### src/rtl/motor_pwm_bank.sv
// motor_pwm_bank: N-channel H-bridge PWM generator sharing one period counter.
// Each channel takes a signed duty command and double-buffers it. The command
// becomes active only at the period boundary. Its magnitude is saturated to
// full scale. A programmable dead-time is inserted on every direction reversal.
// Optional feature macro: MOTOR_PWM_BRAKE_EN adds a per-channel brake input and
// a BRAKE state that drives both pins high (low-side short).
module motor_pwm_bank #(
  parameter int NUM_CH = 2,
  parameter int PWM_W  = 8,
  parameter int DT_W   = 4
) (
  input  logic                        clk,
  input  logic                        rst,
  input  logic                        pwm_en,
  input  logic [NUM_CH*(PWM_W+1)-1:0] duty_in,
  input  logic [NUM_CH-1:0]           duty_wr,
  input  logic [DT_W-1:0]             deadtime,
`ifdef MOTOR_PWM_BRAKE_EN
  input  logic [NUM_CH-1:0]           brake,
`endif
  output logic                        period_end,
  output logic [NUM_CH-1:0]           motor_positive,
  output logic [NUM_CH-1:0]           motor_negative
);

  localparam int DW = PWM_W + 1;
  localparam logic [PWM_W-1:0] MAX = {{(PWM_W-1){1'b1}}, 1'b0};

`ifdef MOTOR_PWM_BRAKE_EN
  typedef enum logic [2:0] {ST_IDLE, ST_FWD, ST_REV, ST_DEAD, ST_BRAKE} state_t;
`else
  typedef enum logic [1:0] {ST_IDLE, ST_FWD, ST_REV, ST_DEAD} state_t;
`endif

  logic [PWM_W-1:0] cnt;
  logic             wrap;

  assign wrap       = pwm_en && (cnt == MAX);
  assign period_end = wrap;

  // Shared period counter: runs 0..MAX while enabled and parks at 0 when disabled.
  always_ff @(posedge clk or posedge rst) begin
    if (rst)
      cnt <= '0;
    else if (!pwm_en || cnt == MAX)
      cnt <= '0;
    else
      cnt <= cnt + PWM_W'(1);
  end

  for (genvar k = 0; k < NUM_CH; k++) begin : g_ch
    logic [DW-1:0]        duty_k;
    logic signed [DW-1:0] shadow;
    logic signed [DW-1:0] active;
    logic [DW-1:0]        act_u;
    logic [DW-1:0]        abs_val;
    logic [PWM_W-1:0]     mag;
    logic                 raw;
    logic                 is_zero;
    logic                 is_neg;
    logic                 is_pos;
    logic                 brk;
    logic                 go;
    state_t               state;
    state_t               state_nxt;
    state_t               want;
    logic [DT_W-1:0]      dead_cnt;
    logic [DT_W-1:0]      dead_nxt;
    logic                 pos_q;
    logic                 neg_q;
    logic                 pos_nxt;
    logic                 neg_nxt;

    assign duty_k  = duty_in[k*DW +: DW];
    assign act_u   = active;
    assign abs_val = active[DW-1] ? (~act_u + DW'(1)) : act_u;
    assign mag     = abs_val[PWM_W] ? '1 : abs_val[PWM_W-1:0];
    assign raw     = (cnt < mag);
    assign is_neg  = active[DW-1];
    assign is_zero = (active == '0);
    assign is_pos  = !is_neg && !is_zero;
`ifdef MOTOR_PWM_BRAKE_EN
    assign brk     = brake[k];
`else
    assign brk     = 1'b0;
`endif

    // Double buffer: writes land in shadow; active only changes at the wrap,
    // and a write on the wrap clock bypasses straight into active as well.
    always_ff @(posedge clk or posedge rst) begin
      if (rst) begin
        shadow <= '0;
        active <= '0;
      end else begin
        if (duty_wr[k])
          shadow <= duty_k;
        if (wrap)
          active <= duty_wr[k] ? duty_k : shadow;
      end
    end

    // Channel FSM next state and next pin values; the dead interval always
    // heads for whatever the current sign (or brake) asks for, so a sign
    // change during DEAD retargets without restarting the count.
    always_comb begin
      state_nxt = state;
      dead_nxt  = dead_cnt;
      go        = 1'b0;
      want      = is_neg ? ST_REV : (is_pos ? ST_FWD : ST_IDLE);
`ifdef MOTOR_PWM_BRAKE_EN
      if (brk)
        want = ST_BRAKE;
`endif
      if (!pwm_en) begin
        state_nxt = ST_IDLE;
        dead_nxt  = '0;
      end else begin
        case (state)
          ST_IDLE: begin
            if (brk)
              go = 1'b1;
            else
              state_nxt = want;
          end
          ST_FWD: begin
            if (brk || is_neg)
              go = 1'b1;
            else if (is_zero)
              state_nxt = ST_IDLE;
          end
          ST_REV: begin
            if (brk || is_pos)
              go = 1'b1;
            else if (is_zero)
              state_nxt = ST_IDLE;
          end
          ST_DEAD: begin
            if (!brk && is_zero) begin
              state_nxt = ST_IDLE;
              dead_nxt  = '0;
            end else if (dead_cnt <= DT_W'(1)) begin
              state_nxt = want;
              dead_nxt  = '0;
            end else begin
              dead_nxt  = dead_cnt - DT_W'(1);
            end
          end
`ifdef MOTOR_PWM_BRAKE_EN
          ST_BRAKE: begin
            if (!brk) begin
              if (is_zero)
                state_nxt = ST_IDLE;
              else
                go = 1'b1;
            end
          end
`endif
          default: state_nxt = ST_IDLE;
        endcase
        if (go) begin
          if (deadtime == '0) begin
            state_nxt = want;
          end else begin
            state_nxt = ST_DEAD;
            dead_nxt  = deadtime;
          end
        end
      end
      pos_nxt = (state_nxt == ST_FWD) && raw;
      neg_nxt = (state_nxt == ST_REV) && raw;
`ifdef MOTOR_PWM_BRAKE_EN
      if (state_nxt == ST_BRAKE) begin
        pos_nxt = 1'b1;
        neg_nxt = 1'b1;
      end
`endif
    end

    // State, dead counter and registered pins; pins therefore lag cnt by one clock.
    always_ff @(posedge clk or posedge rst) begin
      if (rst) begin
        state    <= ST_IDLE;
        dead_cnt <= '0;
        pos_q    <= 1'b0;
        neg_q    <= 1'b0;
      end else begin
        state    <= state_nxt;
        dead_cnt <= dead_nxt;
        pos_q    <= pos_nxt;
        neg_q    <= neg_nxt;
      end
    end

    assign motor_positive[k] = pos_q;
    assign motor_negative[k] = neg_q;
  end

endmodule

### config.mk
export PLATFORM = asap7
export DESIGN_NAME = motor_pwm_bank
export DESIGN_NICKNAME = d
export VERILOG_FILES = /design/src/rtl/motor_pwm_bank.sv
export SDC_FILE = /design/constraint.sdc
export NUM_CORES = 1
export LEC_CHECK = 0
export ABC_AREA = 1
export BUFFER_PORTS_ARGS = -buffer_cell BUFx2_ASAP7_75t_R
export CAP_MARGIN = 10
export CORE_UTILIZATION = 35
export CORNER = BC
export CTS_CLUSTER_DIAMETER = 5
export DETAILED_ROUTE_END_ITERATION = 7
export PLACE_DENSITY = 0.54
export SLEW_MARGIN = 20
export SYNTH_ARGS = -nofsm -noshare
export SYNTH_HDL_FRONTEND = slang
export SYNTH_SLANG_ARGS = --single-unit
### constraint.sdc
# times in ps, capacitances in fF
create_clock -name clk -period 680 [get_ports clk]
set_clock_uncertainty 10 [all_clocks]
set_input_delay 0 -clock clk [delete_from_list [all_inputs] [get_ports clk]]
set_output_delay 0 -clock clk [all_outputs]
set_load 1 [all_outputs]
### Word level (Yosys, flattened, before mapping)

Cells that the tools add are included.
W data, S select, Z words.

| cells by class | value |
|---|---|
| $add $sub $neg | 5 |
| magnitude comparators | 4 |
| equality and inequality tests | 11 |
| muxes and demuxes | 49 |
| bitwise logic cells | 2 |
| reduce and logical (&&, ||, !) cells | 18 |

Operators by type and width:

| operator | number |
|---|---|
| $mux W4 | 12 |
| $mux W2 | 18 |
| $mux W9 | 4 |
| $mux W8 | 3 |
| $add A9 B1 Y9 const B | 2 |
| $logic_not A9 Y1 | 2 |
| $not A9 Y9 | 2 |
| $lt A8 B8 Y1 | 2 |
| $pmux W2 S4 | 2 |
| $eq A2 B2 Y1 const B | 6 |
| $add A8 B1 Y8 const B | 1 |
| $eq A2 B1 Y1 const B | 4 |
| $eq A8 B8 Y1 const B | 1 |
| $le A4 B1 Y1 const B | 2 |
| $mux W1 | 8 |
| $sub A4 B1 Y4 const B | 2 |
| $logic_and A1 B1 Y1 | 7 |
| $logic_not A1 Y1 | 5 |
| $logic_not A2 Y1 | 2 |
| $logic_not A4 Y1 | 1 |
| $pmux W1 S2 | 2 |
| $logic_or A1 B1 Y1 | 1 |

| storage, ports and cells | value |
|---|---|
| bits in registers | 60 |
| bits of input ports | 27 |
| output and inout bits | 5 |
| logic and storage cells | 102 |

### Longest topological paths before layout

Gate-level depths: netlist (run 1).

| logic depth | value |
|---|---|
| word-level depth | 12 |
| mapped depth | 11 |
| depth with buffers taken out | 10 |

### Worst setup path after synthesis (run 1)

Ideal clock, no wire load.

| timing path | value |
|---|---|
| path kind | reg-to-reg |
| start | register g_ch[0].active[4] |
| end | register g_ch[0].neg_q |
| setup time | 15.4 ps |
| data arrival time | 205.5 ps |
| required time | 654.6 ps |
| setup slack | 449.1 ps |
| cell stages (with the launch flop) | 10 |
| buffers on the path | 0 |
| clock period less this slack | 230.9 ps |
| path through | DFFASRHQNx1 NAND2x1 NOR2x1 NAND3x2 INVx6 AOI21x1 AOI21x1 NAND2x2 NOR2x1 AOI211x1 |

| on the way | value |
|---|---|
| cells in the longest elaborated chain, start to end | 12 |
| elaborated cells between the ends (all ways) | 24 |
| classes of those cells | 1 x add/sub; 1 x order compare; 1 x eq/ne; 16 x mux; 1 x bitwise; 4 x reduce/logical |

Ends and longest elaborated chain:

| element | line | RTL |
|---|---|---|
| from (decl) | 54 | `logic signed [DW-1:0] active;` |
| from (signal assigned) | 98 | `active <= duty_wr[k] ? duty_k : shadow;` |
| branches (longest 11 deep; another with $add A9 B1 Y9) | n/a |  |
| $logic_and A1 B1 Y1 (*) | 170 | `neg_nxt = (state_nxt == ST_REV) && raw;` |
| via g_ch[0].neg_nxt | 72 | `logic neg_nxt;` |
| to (signal assigned) | 190 | `neg_q <= neg_nxt;` |
| to (decl) | 70 | `logic neg_q;` |

Mark *: on every way through the listed nets, which the timed path passes. The select of a mux whose other input is x is not followed.
A chain may end at the register's enable or synchronous reset.

### Final worst setup path (run 1)

| timing path | value |
|---|---|
| start | register g_ch[0].active[8] |
| end | register g_ch[0].neg_q |

The elaborated chain is that of the path after synthesis.

==> results_dict.tcl, run 1 <==
set metrics [dict create \
    ir_worst_vdd_uv 859 \
    drc 0 \
    wl_mm 1.23 \
    yosys.area_share.simple 0.283 \
    multi_input_area_um2 34.8 \
    power.density_nw_per_um2 3160 \
    post-route-util 0.436 \
    num_io_pins 32 \
    avgSynthCellArea_um2 0.135 \
    synthCells 462 \
    cts.sinks 60 \
    regArea_um2 22.7 \
    n_antenna_cell 0 \
    yosysMostFrequentCell "DFFASRHQNx1" \
    post-place-ws_ps 390 \
    r2r-start "g_ch[0].act_u[8]" \
    crit_start "g_ch[0].act_u[8]" \
    synth-xor-area-share 0.0567 \
    die_width_um 15.3 \
    placementRows 49 \
    reg2reg_slack_ps 386 \
    drive_gt1_frac 0.334 \
    worstMarginPinSlew_ps 203 \
    ys_types 35 \
    hp-class "in2async" \
    crit_end "g_ch[0].neg_q" \
    h-tree-depth 3 \
    critPathCaptureType "flip-flop" \
    outcome "finished, final reports clean" \
    synth_area_leaders "DFFASRHQNx1 37%, NOR2x1 7.9%, AO21x1 6.9%" \
    vias 4422 \
    cts_buffers 9 \
    ys_seq_area_frac 0.366 \
    grt_usage 0.0686 \
    clk_latency_ps 47 \
    fin_area_um2 76.6 \
    yosysWarnings 1 \
    core_area_um2 176 \
    start_util 0.354 \
    synth_commonest_cells "60 x DFFASRHQNx1, 56 x NOR2x1, 53 x INVx1, 49 x AO21x1" \
    cts_hold_buffers 97 \
    syn_to_final_growth_pct 23.2 \
    fmax_mhz 3400 \
    nets 665 \
    postPlaceCellArea_um2 67.9 \
    synth_largest_area_cell "DFFASRHQNx1" \
    hold_violations 0 \
    rsz0062_at_grt "no" \
    path_class "reg2reg" \
    hpwl_um 859 \
    synth_async_sr_flop_share 1.00 \
    worstPathMaxFanout 11 \
    port_buffers 31 \
    cts_tree "built" \
    slew_violations 0 \
    period_needed_ps 294 \
    cp.required_ps 701 \
    tns_ps 0 \
    synthFlopType "DFFASRHQNx1" \
    overflow 0 \
    synth_adder_area_share 0 \
    synth_compound_area_frac 0.220 \
    antenna_left 0 \
    dr.pass1.iters 4 \
    post-synth-top-area-fraction 0.366 \
    leakage_nw 41.5 \
    place_congestion 0.546 \
    post-cts-setup-buffers 0 \
    critical_path_arrival_ps 315 \
    wl_per_cell_um 1.66 \
    fin_ws_ps 386 \
    clockRootBuffer "BUFx4" \
    slew_headroom 0.366 \
    grt_pass1_wl_mm 2.04 \
    fillCellCount 937 \
    r2r_end "g_ch[0].neg_q" \
    cp-start-kind "flip-flop" \
    grt_pass1_vias 4355 \
    ctsLongestPathBuffers 2 \
    vias_per_cell 5.98 \
    drt_iter0_drc 94 \
    post-route-period-util 0.432 \
    post_cts_resized 0 \
    ys_ff_latch 60 \
    clkSlewWorstSetupHoldPaths_ps 16 \
    cap_violations 0 \
    fp.dieH_um 15.3 \
    syn_area_um2 62.2 \
    synth_comb_area_leader "simple AND/OR/NAND/NOR gates" \
    rr_worst_depth 8 \
    final-setup-viol-count 0 \
    die_area_um2 235 \
    grt_max_degree 61 \
]
==> per-stage QoR <==
stage | total power [mW] | hold slack (ps) | cells
2_1_floorplan | 0.120 | -7.70 | 521
3_3_place_gp | 0.125 | 5.94 | 628
3_5_place_dp | 0.125 | 5.96 | 628
4_1_cts | 0.243 | 0.296 | 739
5_1_grt | 0.251 | 0.878 | 739
6_report | 0.242 | 1.01 | 739
==> critical path, stage by stage (launching register included) <==
cell,delay [ps]
DFFASRHQNx1,75
INVx1,58
NAND3x2,56
INVx6,15
AOI21x1,13
AOI21x1,11
NAND2x2,14
NOR2x1,11
AOI211x1,12
==> routing by layer <==
layer  share of wire  GRT usage  up-vias  wire, µm
M7                 0          0        -         0
M1                 -          -     1799         -
M5             0.015     0.0148        0        18
M6                 0          0        0         0
M2              0.42      0.155     2485       518
M4             0.046     0.0214       26        57
M3              0.52      0.142      112       636
==> power breakdown <==
| group | internal (mW) | switching (mW) |
|---|---|---|
| combinational | 0.0197 | 0.0205 |
| sequential | 0.0931 | 0.00304 |
| clock | 0.0537 | 0.0520 |
| total | 0.167 | 0.0755 |
==> placed cells by master (no fill, tap or decap), types with 10 or more instances in the layout <==
cell	count
DFFASRHQNx1	60
AOI21x1	26
INVx1	52
NOR2x1	56
AND2x2	20
BUFx2	128
NAND3x1	10
AND3x1	26
XOR2x2	21
NAND2x1	31
OAI21x1	31
TIEHIx1	60
AO21x1	49
==> logic make-up after synthesis <==
group | count (synthesis)
compound gates | 127
xor+xnor | 22
buf+inv | 79
flops | 60
other cells | 1
simple gates | 173
==> cell type report <==
cell class | instances | area share
well taps | 98 | 0.0373
clock buffers | 11 | 0.0181
clock inverters | 3 | 0.00323
inverters | 57 | 0.0346
repair buffers | 128 | 0.122
tie cells | 60 | 0.0342
flip-flops and latches | 60 | 0.297
multi-input cells | 322 | 0.454
==> sequential cells by signal, indices dropped and copies added (netlist names) <==
name and cells:
cnt 8, g_ch.act_u 18, g_ch.dead_cnt 8, g_ch.neg_q 2, g_ch.pos_q 2, g_ch.shadow 18, g_ch.state 4
==> worst min-delay path by stage <==
stage | end | slack, ps | cells after the start
final | g_ch[1].shadow[1] | 1 | 3
after global routing | g_ch[1].shadow[3] | 0.9 | 6
after CTS | g_ch[0].shadow[1] | 0.3 | 6
after detailed placement | g_ch[0].shadow[5] | 6 | 2
after global placement | g_ch[0].shadow[1] | 6 | 2
after floorplan | g_ch[1].dead_cnt[1] | -8 | 2
Power figures use the tool's default switching activity.
==> inputs of run 2 (changes only) <==
--- a/config.mk
+++ b/config.mk
@@ -12,7 +12,7 @@
 export CORNER = BC
 export CTS_CLUSTER_DIAMETER = 5
 export DETAILED_ROUTE_END_ITERATION = 7
-export PLACE_DENSITY = 0.54
+export PLACE_DENSITY = 0.56
 export SLEW_MARGIN = 20
 export SYNTH_ARGS = -nofsm -noshare
 export SYNTH_HDL_FRONTEND = slang
==> constraint.sdc (replaced) <==
# times in ps, capacitances in fF
create_clock -name clk -period 267 [get_ports clk]
set_clock_uncertainty 10 [all_clocks]
set_input_delay 0 -clock clk [delete_from_list [all_inputs] [get_ports clk]]
set_output_delay 0 -clock clk [all_outputs]
set_load 1 [all_outputs]
==> run 2 against run 1 <==
Worst hold slack better by 1.4 ps. Design area up 3.3%. Global-route usage decreased by 0.077 points. Sequential share of layout area is 0.93 points lower. Register-to-register slack got worse by 360 ps. Wire length is 2.2% lower. Utilization is 1.4 points higher. Critical path type unchanged. Largest power group unchanged. Highest routed layer unchanged.
==> results_dict.tcl, run 2 (same netlist as run 1, synthesis figures left out) <==
set metrics [dict create \
    swShare 0.302 \
    fp.dieH_um 15.3 \
    post_cts_resized 0 \
    p_seq_frac 0.367 \
    critical_path_arrival_ps 265 \
    die_width_um 15.3 \
    rr_worst_depth 10 \
    path_class "reg2reg" \
    wl_mm 1.20 \
    grt_pass1_wl_mm 2.04 \
    p_int_mw 0.463 \
    p_clk_frac 0.469 \
    wl_m3_um 598 \
    tns_ps 0 \
    rsz0062_at_grt "no" \
    r2r_end "g_ch[0].dead_cnt[0]" \
    core_area_um2 176 \
    switching_power_mw 0.200 \
    slew_violations 0 \
    worstPathMaxFanout 7 \
    cts.sinks 60 \
    ir_worst_vdd_uv 3030 \
    power.density_nw_per_um2 8370 \
    multi_input_area_um2 34.8 \
    leakage_nw 44.2 \
    vias_per_cell 5.95 \
    grt_pass1_vias 4456 \
    power_mw 0.663 \
    clockRootBuffer "BUFx4" \
    final-setup-viol-count 0 \
    regArea_um2 22.7 \
    cp.required_ps 290 \
    overflow 0 \
    drt_iter0_drc 137 \
    h-tree-depth 3 \
    start_util 0.354 \
    cp-start-kind "flip-flop" \
    num_io_pins 32 \
    hold_violations 0 \
    place_congestion 0.548 \
    post-route-period-util 0.907 \
    clkSlewWorstSetupHoldPaths_ps 17 \
    wl_per_cell_um 1.57 \
    antenna_left 0 \
    hpwl_um 866 \
    layout_commonest_cell "BUFx2" \
    worstMarginPinSlew_ps 70.6 \
    reg2reg_slack_ps 25 \
    slew_headroom 0.779 \
    period_needed_ps 242 \
    drive_gt1_frac 0.359 \
    nets 690 \
    n_antenna_cell 0 \
    fin_ws_ps 24.8 \
    drc 0 \
    dr.pass1.iters 2 \
    post-cts-setup-buffers 0 \
    post-route-util 0.450 \
    fillCellCount 898 \
    cts_buffers 9 \
    whs_ps 2.37 \
    cts_tree "built" \
    wl_m2_um 502 \
    hp-start "duty_wr[0]" \
    grt_usage 0.0678 \
    hold-path-endpoint "g_ch[0].shadow[3]" \
    hp-class "in2reg" \
    r2r-start "g_ch[0].act_u[3]" \
    cap_violations 0 \
    critPathCaptureType "flip-flop" \
    port_buffers 31 \
    outcome "finished, final reports clean" \
    ctsLongestPathBuffers 2 \
    min_path_cells 4 \
    grt_max_degree 41 \
    vias 4554 \
    wl_m4_um 71 \
    clk_latency_ps 47 \
    combPwrFrac 0.163 \
    final_cell_mix "137 x BUFx2, 60 x DFFASRHQNx1, 60 x TIEHIx1" \
    post-place-ws_ps 32.3 \
    die_area_um2 235 \
    syn_to_final_growth_pct 27.2 \
    placementRows 49 \
    fmax_mhz 4130 \
]
-- run 2: cell types whose count changed in the layout (fill, tap and decap cells not counted) --
cell    change
BUFx2       +9
BUFx3      +15
BUFx6f      +1
BUFx8       +2
INVx1       +1
INVx2       -1
INVx3       -1
INVx4       -1
INVx5       +2
-- run 2: critical path, cell delays in order, from the launching register on --
cell         delay [ps]
DFFASRHQNx1          58
NAND2x2              23
NOR2x2               20
NAND2x2              21
AND2x2               18
AOI21x1              13
INVx2                17
NAND2x1               7
BUFx2                15
AOI21x1               7
BUFx2                16
-- run 2: repair_timing --
action / in CTS / in global routing
hold buffers: 106 / 0
setup endpoints to repair: 0 / 0
endpoints found under the hold margin: 69 / 0
-- run 2: routing by layer --
metal,vias up,GRT usage,part of all wire
M3,168,0.137,0.50
M4,28,0.0168,0.059
M1,1851,-,-
M5,0,0.0208,0.025
M6,0,0,0
M7,-,0,0
M2,2507,0.156,0.42
-- run 2: cell type report --
class,instances,share of cell area
repair buffers,153,0.145
tie cells,60,0.0332
clock buffers,13,0.0219
clock inverters,3,0.00368
multi-input cells,322,0.440
flip-flops and latches,60,0.287
inverters,57,0.0333
well taps,98,0.0361
-- run 2: worst max path at each step --
stage	slack, ps	end	depth (start not counted)	startpoint
floorplan	36	g_ch[0].neg_q	9	g_ch[0].act_u[4]
global placement	35	g_ch[1].pos_q	10	g_ch[1].act_u[3]
detailed placement	32	g_ch[1].pos_q	10	g_ch[1].act_u[2]
CTS	24	g_ch[0].dead_cnt[0]	10	g_ch[0].act_u[3]
global route	16	g_ch[0].dead_cnt[0]	10	g_ch[0].act_u[3]
finish	25	g_ch[0].dead_cnt[0]	10	g_ch[0].act_u[3]
-- run 2: power groups by stage --
stage | registers (mW) | logic, mW | clock network [mW]
3_3_place_gp | 0.250 | 0.0701 | 0
4_1_cts | 0.244 | 0.107 | 0.315
2_1_floorplan | 0.249 | 0.0551 | 0
5_1_grt | 0.244 | 0.114 | 0.325
6_report | 0.243 | 0.108 | 0.311
3_5_place_dp | 0.250 | 0.0708 | 0
-- run 2: stage by stage --
stage | std cells | cell area (µm²)
after floorplan | 521 | 64.8
after global placement | 644 | 69.4
after detailed placement | 644 | 69.4
after CTS | 766 | 79.1
after global routing | 766 | 79.1
final | 766 | 79.1
